[src/rtl/pe_conv_mac.sv]
// Mesh convolution PE: addressed weight/data packets in, KLEN-deep dot-product accumulation, results out via FIFO.
// Optional ReLU on the emitted sum is enabled by defining PE_RELU_EN.
module pe_conv_mac #(
  parameter int ADDR_W    = 2,
  parameter int LANES     = 3,
  parameter int DATA_W    = 8,
  parameter int ACC_W     = 24,
  parameter int KLEN      = 3,
  parameter int OUT_DEPTH = 4,
  parameter int PE_X      = 0,
  parameter int PE_Y      = 2,
  parameter int DST_X     = 3,
  parameter int DST_Y     = 3,
  localparam int PKT_W    = 1 + 4*ADDR_W + LANES*DATA_W
) (
  input  logic             clk,
  input  logic             rst_n,
  input  logic             in_valid,
  output logic             in_ready,
  input  logic [PKT_W-1:0] in_pkt,
  output logic             out_valid,
  input  logic             out_ready,
  output logic [PKT_W-1:0] out_pkt,
  output logic             err_drop,
  output logic [7:0]       drop_cnt
);
  localparam int PAY_W  = LANES*DATA_W;
  localparam int CNT_W  = (KLEN > 1) ? $clog2(KLEN) : 1;
  localparam int PTR_W  = (OUT_DEPTH > 1) ? $clog2(OUT_DEPTH) : 1;
  localparam int FCNT_W = $clog2(OUT_DEPTH + 1);

  function automatic logic [7:0] sat_inc(input logic [7:0] c);
    return (c == 8'hFF) ? c : c + 8'd1;
  endfunction

  function automatic logic [PAY_W-1:0] shape_result(input logic signed [ACC_W-1:0] s);
`ifdef PE_RELU_EN
    if (s < 0) return '0;
`endif
    return PAY_W'(s);
  endfunction

  logic signed [DATA_W-1:0] w_q [LANES];
  logic signed [DATA_W-1:0] w_d [LANES];
  logic                     wvalid_q, wvalid_d;
  logic signed [ACC_W-1:0]  acc_q, acc_d;
  logic [CNT_W-1:0]         cnt_q, cnt_d;
  logic                     err_drop_q, err_drop_d;
  logic [7:0]               drop_cnt_q, drop_cnt_d;
  logic [PKT_W-1:0]         mem_q [OUT_DEPTH];
  logic [PKT_W-1:0]         mem_d [OUT_DEPTH];
  logic [PTR_W-1:0]         wr_ptr_q, wr_ptr_d, rd_ptr_q, rd_ptr_d;
  logic [FCNT_W-1:0]        fcnt_q, fcnt_d;

  logic                      pkt_type, addr_ok, accept, drop, wload, dload, push, pop;
  logic signed [DATA_W-1:0]  lane;
  logic signed [2*DATA_W-1:0] prod;
  logic signed [ACC_W-1:0]   dot, sum;
  logic [PKT_W-1:0]          res_pkt;
  logic                      unused_src;

  assign unused_src = ^in_pkt[PKT_W-2 -: 2*ADDR_W];
  assign pkt_type   = in_pkt[PKT_W-1];
  assign addr_ok    = (in_pkt[PAY_W+ADDR_W +: ADDR_W] == ADDR_W'(PE_X)) &&
                      (in_pkt[PAY_W +: ADDR_W] == ADDR_W'(PE_Y));

  assign in_ready  = rst_n && (fcnt_q < FCNT_W'(OUT_DEPTH));
  assign out_valid = (fcnt_q != '0);
  assign out_pkt   = mem_q[rd_ptr_q];
  assign err_drop  = err_drop_q;
  assign drop_cnt  = drop_cnt_q;

  // Packet classification: misrouted packets and data before weights are both drops.
  assign accept = in_valid && in_ready;
  assign drop   = accept && (!addr_ok || (!pkt_type && !wvalid_q));
  assign wload  = accept && addr_ok && pkt_type;
  assign dload  = accept && addr_ok && !pkt_type && wvalid_q;
  assign push   = dload && (cnt_q == CNT_W'(KLEN-1));
  assign pop    = out_valid && out_ready;

  always_comb begin
    lane = '0;
    prod = '0;
    dot  = '0;
    for (int i = 0; i < LANES; i++) begin
      lane = signed'(in_pkt[i*DATA_W +: DATA_W]);
      prod = lane * w_q[i];
      dot  = dot + ACC_W'(prod);
    end
    sum     = acc_q + dot;
    res_pkt = {1'b0, ADDR_W'(PE_X), ADDR_W'(PE_Y), ADDR_W'(DST_X), ADDR_W'(DST_Y),
               shape_result(sum)};
  end

  always_comb begin
    w_d        = w_q;
    wvalid_d   = wvalid_q;
    acc_d      = acc_q;
    cnt_d      = cnt_q;
    err_drop_d = drop;
    drop_cnt_d = drop ? sat_inc(drop_cnt_q) : drop_cnt_q;
    if (wload) begin
      for (int i = 0; i < LANES; i++) w_d[i] = signed'(in_pkt[i*DATA_W +: DATA_W]);
      wvalid_d = 1'b1;
      acc_d    = '0;
      cnt_d    = '0;
    end else if (dload) begin
      acc_d = push ? '0 : sum;
      cnt_d = push ? '0 : cnt_q + CNT_W'(1);
    end
  end

  // Output FIFO: a push can only happen on an accept, which already guarantees space.
  always_comb begin
    mem_d    = mem_q;
    wr_ptr_d = wr_ptr_q;
    rd_ptr_d = rd_ptr_q;
    if (push) begin
      mem_d[wr_ptr_q] = res_pkt;
      wr_ptr_d = (wr_ptr_q == PTR_W'(OUT_DEPTH-1)) ? '0 : wr_ptr_q + PTR_W'(1);
    end
    if (pop) rd_ptr_d = (rd_ptr_q == PTR_W'(OUT_DEPTH-1)) ? '0 : rd_ptr_q + PTR_W'(1);
    fcnt_d = fcnt_q + FCNT_W'(push) - FCNT_W'(pop);
  end

  always_ff @(posedge clk or negedge rst_n) begin
    if (!rst_n) begin
      for (int i = 0; i < LANES; i++) w_q[i] <= '0;
      for (int i = 0; i < OUT_DEPTH; i++) mem_q[i] <= '0;
      wvalid_q   <= 1'b0;
      acc_q      <= '0;
      cnt_q      <= '0;
      err_drop_q <= 1'b0;
      drop_cnt_q <= '0;
      wr_ptr_q   <= '0;
      rd_ptr_q   <= '0;
      fcnt_q     <= '0;
    end else begin
      w_q        <= w_d;
      mem_q      <= mem_d;
      wvalid_q   <= wvalid_d;
      acc_q      <= acc_d;
      cnt_q      <= cnt_d;
      err_drop_q <= err_drop_d;
      drop_cnt_q <= drop_cnt_d;
      wr_ptr_q   <= wr_ptr_d;
      rd_ptr_q   <= rd_ptr_d;
      fcnt_q     <= fcnt_d;
    end
  end
endmodule
[config.mk]
export PLATFORM = ihp-sg13g2
export DESIGN_NAME = pe_conv_mac
export DESIGN_NICKNAME = d
export VERILOG_FILES = /design/src/rtl/pe_conv_mac.sv
export SDC_FILE = /design/constraint.sdc
export NUM_CORES = 1
export LEC_CHECK = 0
export BUFFER_PORTS_ARGS = -buffer_cell sg13g2_buf_2
export CELL_PAD_IN_SITES_DETAIL_PLACEMENT = 0
export CELL_PAD_IN_SITES_GLOBAL_PLACEMENT = 2
export CORE_MARGIN = 25
export CORE_UTILIZATION = 44
export CTS_CLUSTER_SIZE = 6
export DETAILED_ROUTE_END_ITERATION = 10
export HOLD_SLACK_MARGIN = 0.02
export PLACE_DENSITY_LB_ADDON = 0.1
export SLEW_MARGIN = 20
export SYNTH_ARGS = -nofsm -noshare
export SYNTH_HDL_FRONTEND = slang
export SYNTH_SLANG_ARGS = --single-unit
[constraint.sdc]
create_clock -name clk -period 13.6 [get_ports clk]
set_input_delay 2.72 -clock clk [delete_from_list [all_inputs] [get_ports clk]]
set_output_delay 2.72 -clock clk [all_outputs]
set_load 0.01 [all_outputs]
### Word-level counts from Yosys, hierarchy flattened

Index checks and enable logic that the tools add are counted.

* $add $sub $neg: 9
* multiply operators: 3
* order comparisons: 4
* equal/unequal tests: 5
* multiplexer cells: 14
* bitwise operators: 3
* reduce and logical (&&, ||, !) cells: 20

Operators by type and width (number)
* 132-bit bitwise mux: 1
* 33-bit two-way mux: 3
* 24-bit two-way mux: 3
* 33-bit binary-select mux with 2-bit select: 1
* 33-bit demux with 2-bit select: 1
* 8-bit by 8-bit multiplier with 16-bit output: 3
* 24-bit by 18-bit adder with 24-bit output: 1
* 17-bit by 16-bit adder with 18-bit output: 1
* 16-bit by 16-bit adder with 17-bit output: 1
* 1-bit logical AND: 12
* 2-bit two-way mux: 5
* 8-bit by 1-bit adder with 8-bit output, second input constant: 1
* 2-bit == test, second input constant: 4
* 8-bit == test, second input constant: 1
* 2-bit by 1-bit adder with 2-bit output, second input constant: 3
* 3-bit >= comparator, second input constant: 2
* 2-bit NOT with 3-bit output: 2
* 3-bit by 1-bit adder with 3-bit output: 1
* 1-bit logical NOT: 3
* 3-bit by 1-bit < comparator with 1-bit output, second input constant: 1
* 3-bit < comparator, second input constant: 1
* 3-bit nonzero test: 1
* 3-bit by 1-bit subtractor with 3-bit output: 1
* 2-bit logical NOT: 1
* 4 further kinds: 4

* register bits after elaboration: 199
* output and inout port bits: 44
* logic and storage cells: 73

### Logic depth before layout (Yosys ltp)

Gate-level depths: netlist of the first run.

* word-level depth: 10
* mapped depth: 37
* mapped depth without buffers: 26

### Least setup slack after synthesis of the first run

OpenSTA, ideal clock, no wires.

* path kind: input -> register
* start point: input in_pkt[1]
* end point: register mem_q[23] (netlist name)
* library setup time: 0.124 ns
* data arrival time: 6.252 ns
* slack: 7.224 ns
* stages on the path: 35
* path buffers: 9
* cell sequence: buf_4 -> and2_1 -> buf_1 -> o21ai_1 -> a21o_1 -> a21o_1 -> buf_1 -> and4_1 -> or3_1 -> buf_2 -> and4_1 -> buf_1 -> o21ai_1 -> a221oi_1 -> or4_1 -> buf_1 -> a21oi_1 -> or2_1 -> buf_1 -> and3_1 -> buf_1 -> nor3_1 -> o21ai_1 -> a221oi_1 -> nor2b_2 -> o21ai_1 -> a22oi_1 -> o21ai_1 -> buf_4 -> and3_2 -> o21ai_1 -> a221oi_1 -> o21ai_1 -> a21oi_2 -> o21ai_1

* word-level cells in the longest chain between the ends: 5

RTL lines
* start: declaration: line 20 `input logic [PKT_W-1:0] in_pkt,`
* 8-bit by 8-bit multiplier with 16-bit output: line 87 `prod = lane * w_q[i];`
* 16-bit by 16-bit adder with 17-bit output: line 88 `dot = dot + ACC_W'(prod);`
* 17-bit by 16-bit adder with 18-bit output: line 88
* 24-bit by 18-bit adder with 24-bit output: line 90 `sum = acc_q + dot;`
* 132-bit bitwise mux: line 119 `mem_d[wr_ptr_q] = res_pkt;`
* end signal: assignment: line 140 `mem_q <= mem_d;`
* end: declaration: line 50 `logic [PKT_W-1:0] mem_q [OUT_DEPTH];`

No other way between the ends.
A chain may end at the register's enable or synchronous reset.

### Worst setup path after layout of the first run

* start point: input in_pkt[13]
* end point: register acc_q[23]

* word-level cells in the longest chain between the ends: 7

RTL lines
* 8-bit by 8-bit multiplier with 16-bit output: line 87
* 16-bit by 16-bit adder with 17-bit output: line 88
* 17-bit by 16-bit adder with 18-bit output: line 88
* 24-bit by 18-bit adder with 24-bit output: line 90
* 24-bit two-way mux: line 108 `acc_d = push ? '0 : sum;`
* 24-bit two-way mux: line 107 `end else if (dload) begin`
* 24-bit two-way mux: line 102 `if (wload) begin`
* end signal: assignment: line 131 `acc_q <= '0;`
* end signal: assignment: line 142 `acc_q <= acc_d;`
* end: declaration: line 46 `logic signed [ACC_W-1:0] acc_q, acc_d;`

No other way between the ends. The select of a mux whose other input is x is not followed.

==> results of run 1 <==
==> critical path: cells and delay by family <==
kind | cells | cell delay (ns)
buffers and inverters | 3 | 0.44
AO/OA/AOI/OAI | 16 | 3.04
XOR/XNOR | 4 | 0.84
AND/OR/NAND/NOR | 5 | 0.71
==> layout make-up <==
type | count | area, um2 | area share [%]
Clock buffer | 49 | 2220 | 5.34
Clock inverter | 7 | 38.1 | 0.0915
Inverter | 93 | 506 | 1.22
Multi-Input combinational cell | 2660 | 28500 | 68.3
Sequential cell | 167 | 8180 | 19.6
Tie cell | 4 | 29.0 | 0.0697
Timing Repair Buffer | 286 | 2210 | 5.30
==> Yosys cell counts <==
| cell | n |
|---|---|
| or3_1 | 33 |
| a22oi_1 | 83 |
| xor2_1 | 142 |
| dfrbpq_1 | 167 |
| mux4_1 | 26 |
| nor4_2 | 1 |
| buf_1 | 204 |
| nand2b_1 | 97 |
| buf_2 | 82 |
| tielo | 1 |
| nor2b_2 | 2 |
| o21ai_1 | 389 |
| nand2b_2 | 4 |
| nor2b_1 | 69 |
| and3_1 | 23 |
| nor2_2 | 6 |
| or2_1 | 70 |
| nor3_2 | 3 |
| nand2_2 | 6 |
| and2_1 | 67 |
| nor3_1 | 53 |
| inv_1 | 93 |
| xnor2_1 | 343 |
| a21oi_2 | 9 |
| nand3_1 | 99 |
| a21oi_1 | 178 |
| nand3b_1 | 19 |
| a21o_1 | 111 |
| nor4_1 | 9 |
| buf_16 | 1 |
| a221oi_1 | 42 |
| and3_2 | 2 |
| buf_4 | 58 |
| and4_1 | 13 |
| nor2_1 | 155 |
| nand2_1 | 473 |
| nand4_1 | 53 |
| a21o_2 | 1 |
| mux2_1 | 73 |
| or4_1 | 6 |
| buf_8 | 29 |
==> cell usage in the layout (no fill, tap or decap), drive strengths merged <==
| master | n |
|---|---|
| nand2 | 479 |
| o21ai | 389 |
| xnor2 | 343 |
| buf | 335 |
| a21oi | 187 |
| dfrbpq | 167 |
| nor2 | 161 |
| xor2 | 142 |
| a21o | 112 |
| nand2b | 101 |
| inv | 100 |
| nand3 | 99 |
| a22oi | 83 |
| mux2 | 73 |
| nor2b | 71 |
| or2 | 70 |
| and2 | 67 |
| nor3 | 56 |
| nand4 | 53 |
| a221oi | 42 |
| or3 | 33 |
| mux4 | 26 |
| and3 | 25 |
| nand3b | 19 |
| and4 | 13 |
| nor4 | 10 |
| or4 | 6 |
| tielo | 4 |
==> cell families (layout without fill, tap and decap cells) <==
group	count (synthesis)	count (layout)	synth area share, %
AND/OR/NAND/NOR	1263	1263	26.6
AO/OA/AOI/OAI	813	813	20.0
XOR/XNOR	485	485	17.2
buffers and inverters	467	435	10.5
flip-flops	167	167	20.0
multiplexers	99	99	5.65
other	1	4	0.0177
==> per-layer routing <==
metal	global-route usage (%)	vias to the layer above	wire length, um
Metal3	15.4	364	41600
Metal4	0.0466	0	2110
Metal1	-	11100	-
Metal2	21.2	9994	45300
Metal5	0	-	0
==> per-stage QoR <==
step                      hold WS (ns)  setup slack [ns]  utilization, %
after global routing             0.294              5.29            45.3
after global placement           0.270              5.59            42.8
after floorplan                  0.262              7.22               -
after CTS                        0.282              5.86            45.3
after detailed placement         0.276              5.52            42.8
final                            0.279              6.01            45.3
==> worst max-delay path by stage <==
stage	cells past startpoint	end	slack (ns)
after floorplan	35	mem_q[23]$_DFFE_PN0P_	7.22
after global placement	28	mem_q[56]$_DFFE_PN0P_	5.59
after detailed placement	28	mem_q[23]$_DFFE_PN0P_	5.52
after CTS	28	mem_q[23]$_DFFE_PN0P_	5.86
after global routing	30	acc_q[23]$_DFFE_PN0P_	5.29
final	28	acc_q[23]$_DFFE_PN0P_	6.01
==> registers in the layout, summed over array words and instances, names as in the netlist <==
register / count
fcnt_q: 3
wr_ptr_q: 2
err_drop: 1
acc_q: 24
mem_q: 100
cnt_q: 2
drop_cnt: 8
wvalid_q: 1
w_q: 24
rd_ptr_q: 2
==> results.yml, run 1 <==
logic_synthesis:
  yosys_warnings: 1
  synthTopCellsByArea: "dfrbpq_1, xnor2_1, o21ai_1"
  seq_area_frac_synth_pct: 20.0
  synth_area_um2: 41000
  syn_inst: 3295
  avgSynthCellArea_um2: 12.4
  yosys.area.top_type: "dfrbpq_1"
  ys_ff_latch: 167
  synth_cell_types: 41
  synth_top_area_share_pct: 20.0
routing:
  routed_wirelength_um: 89000
  routedWlPerCell_um: 27.2
  vias: 21500
  antenna_left: 0
  drt_first_iter_violations: 1182
  dr.pass1.iters: 5
  viasPerCell: 6.58
  drcViolationCount: 0
cts:
  path_clk_slew_ns: 0.02
  cts_buffers: 49
  post-cts-setup-buffers: 0
  hold_buffers: 0
  cts_sinks: 167
  cts_resized: 0
  htree_num_levels: 5
  clock_latency_ns: 0.32
  clockBufferDepth: 3
  cts_tree: "built"
  root_buffer: "buf_16"
critical_path:
  max_stage_delay_ns: 0.63
  cpMostUsedCell: "o21ai_1"
  end_kind: "register"
  slowest_stage: "a221oi_1"
  r2r_end: "acc_q[23]$_DFFE_PN0P_"
  cp_max_fo: 7
  cp-startpoint: "in_pkt[13]"
  timing_worst_setup_path_type: "in2reg"
  ff2ff_path_depth: 29
  worstPathRequired_ns: 13.76
  arrival_ns: 7.75
  timing.rr.start: "w_q[1]$_DFFE_PN0P_"
  r2r_slack_ns: 8.04
  start_kind: "primary input"
grt:
  grt_max_degree: 17
  grt_use_total_pct: 9.03
  grt.overflow.total: 0
  grt_pass1_wl_um: 139000
  grt_pass1_vias: 21000
  antenna_found_initial: 0
timing:
  worst_slew_pin_slew_ns: 0.764
  slew_headroom_pct: 69.5
  rsz0062_at_grt: "no"
  slew_violations: 0
  hold_viol_final: 0
  setup_violations: 0
  min_period_over_period_pct: 55.8
  min_period_ns: 7.59
  drv_fanout: 1
  setup_tns_ns: 0
  max_freq_mhz: 132
  clock_skew_ns: 0.0419
finish:
  post_layout_nonfiller_instances: 3266
  area_growth_pct: 1.69
  final_cell_area_um2: 41600
  antenna_cells: 0
  finalNetCount: 3298
  fill_cells: 5738
  layout-drive-gt1-share_pct: 4.75
hold_path:
  holdPathStages: 2
  hold_path_class: "reg2reg"
  worstHoldStart: "mem_q[2]$_DFFE_PN0P_"
  hold_end: "mem_q[2]$_DFFE_PN0P_"
floorplanning:
  die_h_um: 355
  num_io_pins: 81
  taps: 0
  initial_core_util_pct: 44.5
  row_count: 80
  die_area_um2: 126000
  dieWidth_um: 355
  fp.coreArea_um2: 92000
status:
  violations: "fanout limit"
  status: "complete, but fails checks"
placed_design:
  dpl_cell_area_um2: 39400
  gp_routability_congestion: 0.483
  hpwl_um: 74200
  placedCellCount: 3210
  numPortBuffers: 72
run:
  maxCapViolCount: 0
Power of run 1 is left out: the tool's default activity adds up to more than one toggle a clock period on the data nets, which glitch-free logic cannot reach.
==> run 2: changes to the inputs <==
- ABC_AREA: default -> 1
- CORE_UTILIZATION: 44 -> 39
- clock period: 13.6 -> 7.55 ns (I/O delays scaled with it)
==> run 2 against run 1 <==
The flow still finishes with violations (fanout limit). Register-to-register slack worse by 5.1 ns. Wire length down 14%. Utilization down 3.8 points. Clock-buffer cell count unchanged. Die area down 0.47%. Critical path depth up 13. Critical path type unchanged.
==> results.yml, run 2 <==
floorplanning:
  initial_core_util_pct: 39.4
  row_count: 80
  taps: 0
  die_h_um: 354
  num_io_pins: 81
  dieWidth_um: 354
  fp.coreArea_um2: 91700
  die_area_um2: 125000
finish:
  final_common_cell: "nand2_1"
  layout-drive-gt1-share_pct: 7.94
  area_growth_pct: 5.24
  seq_area_um2: 8180
  reg.largest.list: "mem_q: 100 flops, acc_q: 24 flops, w_q: 24 flops"
  regMostFlops: "mem_q"
  multi_input_area_um2: 23900
  finalNetCount: 3293
  post-route-util_pct: 41.4
  final_cell_mix: "nand2_1, inv_1, xnor2_1, nand3_1, a21oi_1"
  largest_register_ffs: 100
  antenna_cells: 0
  fill_cells: 6024
  final_cell_area_um2: 38000
logic_synthesis:
  syn_inst: 3152
  avgSynthCellArea_um2: 11.5
  ys_ff_latch: 167
  synth_area_um2: 36100
  seq_area_frac_synth_pct: 22.7
  synthTopCellsByCount: "nand2_1, inv_1, xnor2_1, nand3_1, a21oi_1"
  synth_cell_types: 36
  ys.flop_type: "dfrbpq_1"
  yosys_warnings: 1
  synthTopCellsByArea: "dfrbpq_1, nand2_1, xnor2_1"
  synth_top_area_share_pct: 22.7
  yosys.area.top_type: "dfrbpq_1"
  yosysMostFrequentCell: "nand2_1"
grt:
  grt_use_total_pct: 8.01
  antenna_found_initial: 0
  grt_pass1_wl_um: 122000
  grt_max_degree: 17
  grt_pass1_vias: 19200
  grt.overflow.total: 0
routing:
  viasPerCell: 5.72
  dr.pass1.iters: 5
  routed_wirelength_um: 76300
  drcViolationCount: 0
  drt_first_iter_violations: 662
  antenna_left: 0
  vias: 18700
  routedWlPerCell_um: 23.4
timing:
  worst_slew_pin_slew_ns: 0.725
  setup_tns_ns: 0
  min_period_ns: 5.79
  clock_skew_ns: 0.0283
  rsz0062_at_grt: "no"
  hold_viol_final: 0
  max_freq_mhz: 173
  slew_headroom_pct: 71.1
  holdWs_ns: 0.285
  min_period_over_period_pct: 76.7
  drv_fanout: 1
  slew_violations: 0
  setup_violations: 0
cts:
  cts_buffers: 49
  hold_buffers: 0
  cts_resized: 0
  post-cts-setup-buffers: 0
  root_buffer: "buf_16"
  cts_tree: "built"
  clock_latency_ns: 0.32
  htree_num_levels: 5
  clockBufferDepth: 3
  cts_sinks: 167
  path_clk_slew_ns: 0.02
critical_path:
  timing.rr.start: "w_q[8]$_DFFE_PN0P_"
  crit_family: "simple AND/OR/NAND/NOR gates"
  arrival_ns: 5.98
  ff2ff_path_depth: 40
  cp_max_fo: 8
  max_stage_delay_ns: 0.36
  worstPathRequired_ns: 7.74
  end_kind: "register"
  r2r_slack_ns: 2.92
  start_kind: "primary input"
  cp-startpoint: "in_pkt[15]"
  worstPathBufferInverterCount: 5
  r2r_end: "mem_q[89]$_DFFE_PN0P_"
  cpMostUsedCell: "nand2_2"
  slowest_stage: "a21oi_1"
  timing_worst_setup_path_type: "in2reg"
placed_design:
  hpwl_um: 64800
  dpl_cell_area_um2: 35700
  gp_routability_congestion: 0.467
  numPortBuffers: 72
hold_path:
  holdPathStages: 1
  hold_end: "mem_q[128]$_DFFE_PN0P_"
  worstHoldStart: "mem_q[128]$_DFFE_PN0P_"
  hold_path_class: "reg2reg"
status:
  violations: "fanout limit"
  status: "complete, but fails checks"
run:
  maxCapViolCount: 0
-- run 2: cell families after synthesis --
family,share of synthesized area [%]
buffers and inverters,11.1
AO/OA/AOI/OAI,12.1
other,0.0201
AND/OR/NAND/NOR,34.0
flip-flops,22.7
XOR/XNOR,19.3
multiplexers,0.814
-- run 2: worst max-delay path by stage --
| stage | to | slack (ns) | cells past startpoint |
|---|---|---|---|
| finish | mem_q[89]$_DFFE_PN0P_ | 1.76 | 41 |
| global route | mem_q[89]$_DFFE_PN0P_ | 1.25 | 38 |
| CTS | mem_q[89]$_DFFE_PN0P_ | 1.82 | 41 |
| detailed placement | mem_q[89]$_DFFE_PN0P_ | 1.41 | 38 |
| global placement | mem_q[89]$_DFFE_PN0P_ | 1.49 | 41 |
| floorplan | acc_q[23]$_DFFE_PN0P_ | 2.74 | 43 |
-- run 2: area by class of cell --
type | instances | area share (%)
clock buffer | 49 | 5.85
clock inverter | 7 | 0.100
inverter | 372 | 5.42
multi-input combinational | 2464 | 62.9
sequential | 167 | 21.5
tie | 4 | 0.0764
timing repair buffer | 198 | 4.13
-- run 2: metrics by stage --
stage | cells | worst slack [ns]
2_1_floorplan | 3155 | 2.74
4_1_cts | 3261 | 1.82
3_3_place_gp | 3205 | 1.49
5_1_grt | 3261 | 1.25
6_report | 3261 | 1.76
3_5_place_dp | 3205 | 1.41
-- run 2: worst reg2reg max path, delay by kind of cell, from the launching register on --
| family | cells | stage delay [ns] |
|---|---|---|
| buffers and inverters | 4 | 0.19 |
| AND/OR/NAND/NOR | 27 | 2.45 |
| AO/OA/AOI/OAI | 3 | 0.64 |
| XOR/XNOR | 6 | 1.04 |
| flip-flops | 1 | 0.22 |
-- run 2: routing by layer --
metal   vias up  track usage, %  wire length, um
Metal1    10200               -                -
Metal2     8307            18.1            39200
Metal3      149            14.2            36400
Metal4        2               0              687
Metal5        -               0                4
Power of run 2 is left out for the same reason.
==> run 3: changes to the inputs <==
- ABC_AREA: 1 -> 0
- CORE_UTILIZATION: 39 -> 41
- clock period: 7.55 -> 5.4 ns (I/O delays scaled with it)
==> run 3 against run 2 <==
The flow still finishes with violations (fanout limit). Hold slack got worse by 0.0051 ns. First-iteration DRC count increased by 76%. Global-route usage increased by 0.87 points. Clock-buffer cell count unchanged. Wire length increased by 22%. Non-clock buffer count increased by 321. Sequential share of layout area decreased by 2.8 points. Flip-flop and latch count unchanged. Die area increased by 6.8%. Worst setup slack got worse by 1.4 ns. Via count increased by 19%.
==> results.yml, run 3 (synthesized netlist as in run 1, its figures left out) <==
grt:
  antenna_found_initial: 0
  grt_use_total_pct: 8.88
  grt_max_degree: 17
  grt_pass1_wl_um: 143000
  grt_pass1_vias: 21800
  grt.overflow.total: 0
critical_path:
  slowest_stage: "nor4_1"
  end_kind: "register"
  r2r_slack_ns: 0.57
  start_kind: "primary input"
  timing.rr.start: "w_q[9]$_DFFE_PN0P_"
  timing_worst_setup_path_type: "in2reg"
  arrival_ns: 5.26
  cp_max_fo: 7
  r2r_end: "mem_q[56]$_DFFE_PN0P_"
  ff2ff_path_depth: 29
  worstPathRequired_ns: 5.57
  cpMostUsedCell: "o21ai_1"
  max_stage_delay_ns: 0.27
timing:
  slew_headroom_pct: 71.7
  worst_slew_pin_slew_ns: 0.710
  max_freq_mhz: 197
  rsz0062_at_grt: "no"
  min_period_ns: 5.09
  drv_fanout: 1
  setup_tns_ns: 0
  clock_skew_ns: 0.0403
  min_period_over_period_pct: 94.2
  slew_violations: 0
  holdWs_ns: 0.280
  hold_viol_final: 0
  setup_violations: 0
hold_path:
  hold_end: "mem_q[51]$_DFFE_PN0P_"
  worstHoldStart: "mem_q[51]$_DFFE_PN0P_"
  holdPathStages: 2
  hold_path_class: "reg2reg"
run:
  maxCapViolCount: 0
status:
  status: "complete, but fails checks"
  violations: "fanout limit"
routing:
  routedWlPerCell_um: 26.6
  drcViolationCount: 0
  vias: 22100
  viasPerCell: 6.33
  routed_wirelength_um: 93100
  drt_first_iter_violations: 1164
  dr.pass1.iters: 5
  antenna_left: 0
cts:
  clockBufferDepth: 3
  clock_latency_ns: 0.32
  root_buffer: "buf_16"
  path_clk_slew_ns: 0.02
  cts_buffers: 49
  cts_tree: "built"
  cts_sinks: 167
  htree_num_levels: 5
floorplanning:
  die_h_um: 366
  taps: 0
  initial_core_util_pct: 41.4
  dieWidth_um: 366
  num_io_pins: 81
  row_count: 83
  die_area_um2: 134000
  fp.coreArea_um2: 98900
finish:
  final_common_cell: "nand2_1"
  fill_cells: 6266
  finalNetCount: 3531
  layout-drive-gt1-share_pct: 5.86
  antenna_cells: 0
  reg.largest.list: "mem_q: 100 flops, acc_q: 24 flops, w_q: 24 flops"
  final_cell_mix: "nand2_1, buf_1, o21ai_1, xnor2_1, a21oi_1"
  regMostFlops: "mem_q"
  largest_register_ffs: 100
  area_growth_pct: 6.72
placed_design:
  numPortBuffers: 72
  gp_routability_congestion: 0.505
  hpwl_um: 77900
run 3: how the worst max path moves through the flow:
stage                     from                     to  slack [ns]
floorplan            in_pkt[1]  mem_q[23]$_DFFE_PN0P_        0.66
global placement    in_pkt[10]  mem_q[56]$_DFFE_PN0P_        0.10
detailed placement  in_pkt[11]  mem_q[56]$_DFFE_PN0P_       -0.01
CTS                 in_pkt[10]  mem_q[56]$_DFFE_PN0P_        0.32
global route        in_pkt[12]  acc_q[23]$_DFFE_PN0P_        0.01
finish              in_pkt[12]  mem_q[56]$_DFFE_PN0P_        0.31
run 3: cell type report:
cell class                 instances  area [um2]  area share [%]
timing repair buffer             519        4260            9.75
clock inverter                     7        38.1          0.0872
sequential                       167        8180            18.7
multi-input combinational       2660       28500            65.1
inverter                          93         506            1.16
clock buffer                      49        2220            5.08
tie                                4        29.0          0.0664
run 3: worst max-delay path, delay by kind of cell:
kind,cells,cell delay [ns]
buffers and inverters,5,0.63
xor gates and xnor gates,6,1.02
AOI/OAI and AO/OA,12,1.46
muxes,1,0.14
and+or+nand+nor,6,0.92
run 3: routing by layer:
layer | vias up | track usage [%] | part of all wire [%] | wire [um]
Metal1 | 11600 | - | - | -
Metal2 | 10100 | 21.2 | 52 | 48300
Metal3 | 444 | 14.8 | 45 | 42200
Metal4 | 2 | 0.155 | 2.7 | 2530
Metal5 | - | 0 | 0.0032 | 3
run 3: timing repair:
item	in CTS	in global routing
setup endpoints to repair	0	7
gates resized for setup	0	2
setup buffers	0	4
hold buffers	0	0
run 3: metrics by stage:
step,worst slack [ns],area (um2),util (%),instances
6_report,0.314,43700,44.2,3499
5_1_grt,0.0113,43700,44.2,3499
4_1_cts,0.323,43700,44.1,3495
3_5_place_dp,-0.0135,41400,41.8,3439
3_3_place_gp,0.103,41400,41.8,3439
2_1_floorplan,0.664,41000,-,3298
Power of run 3 is left out for the same reason.
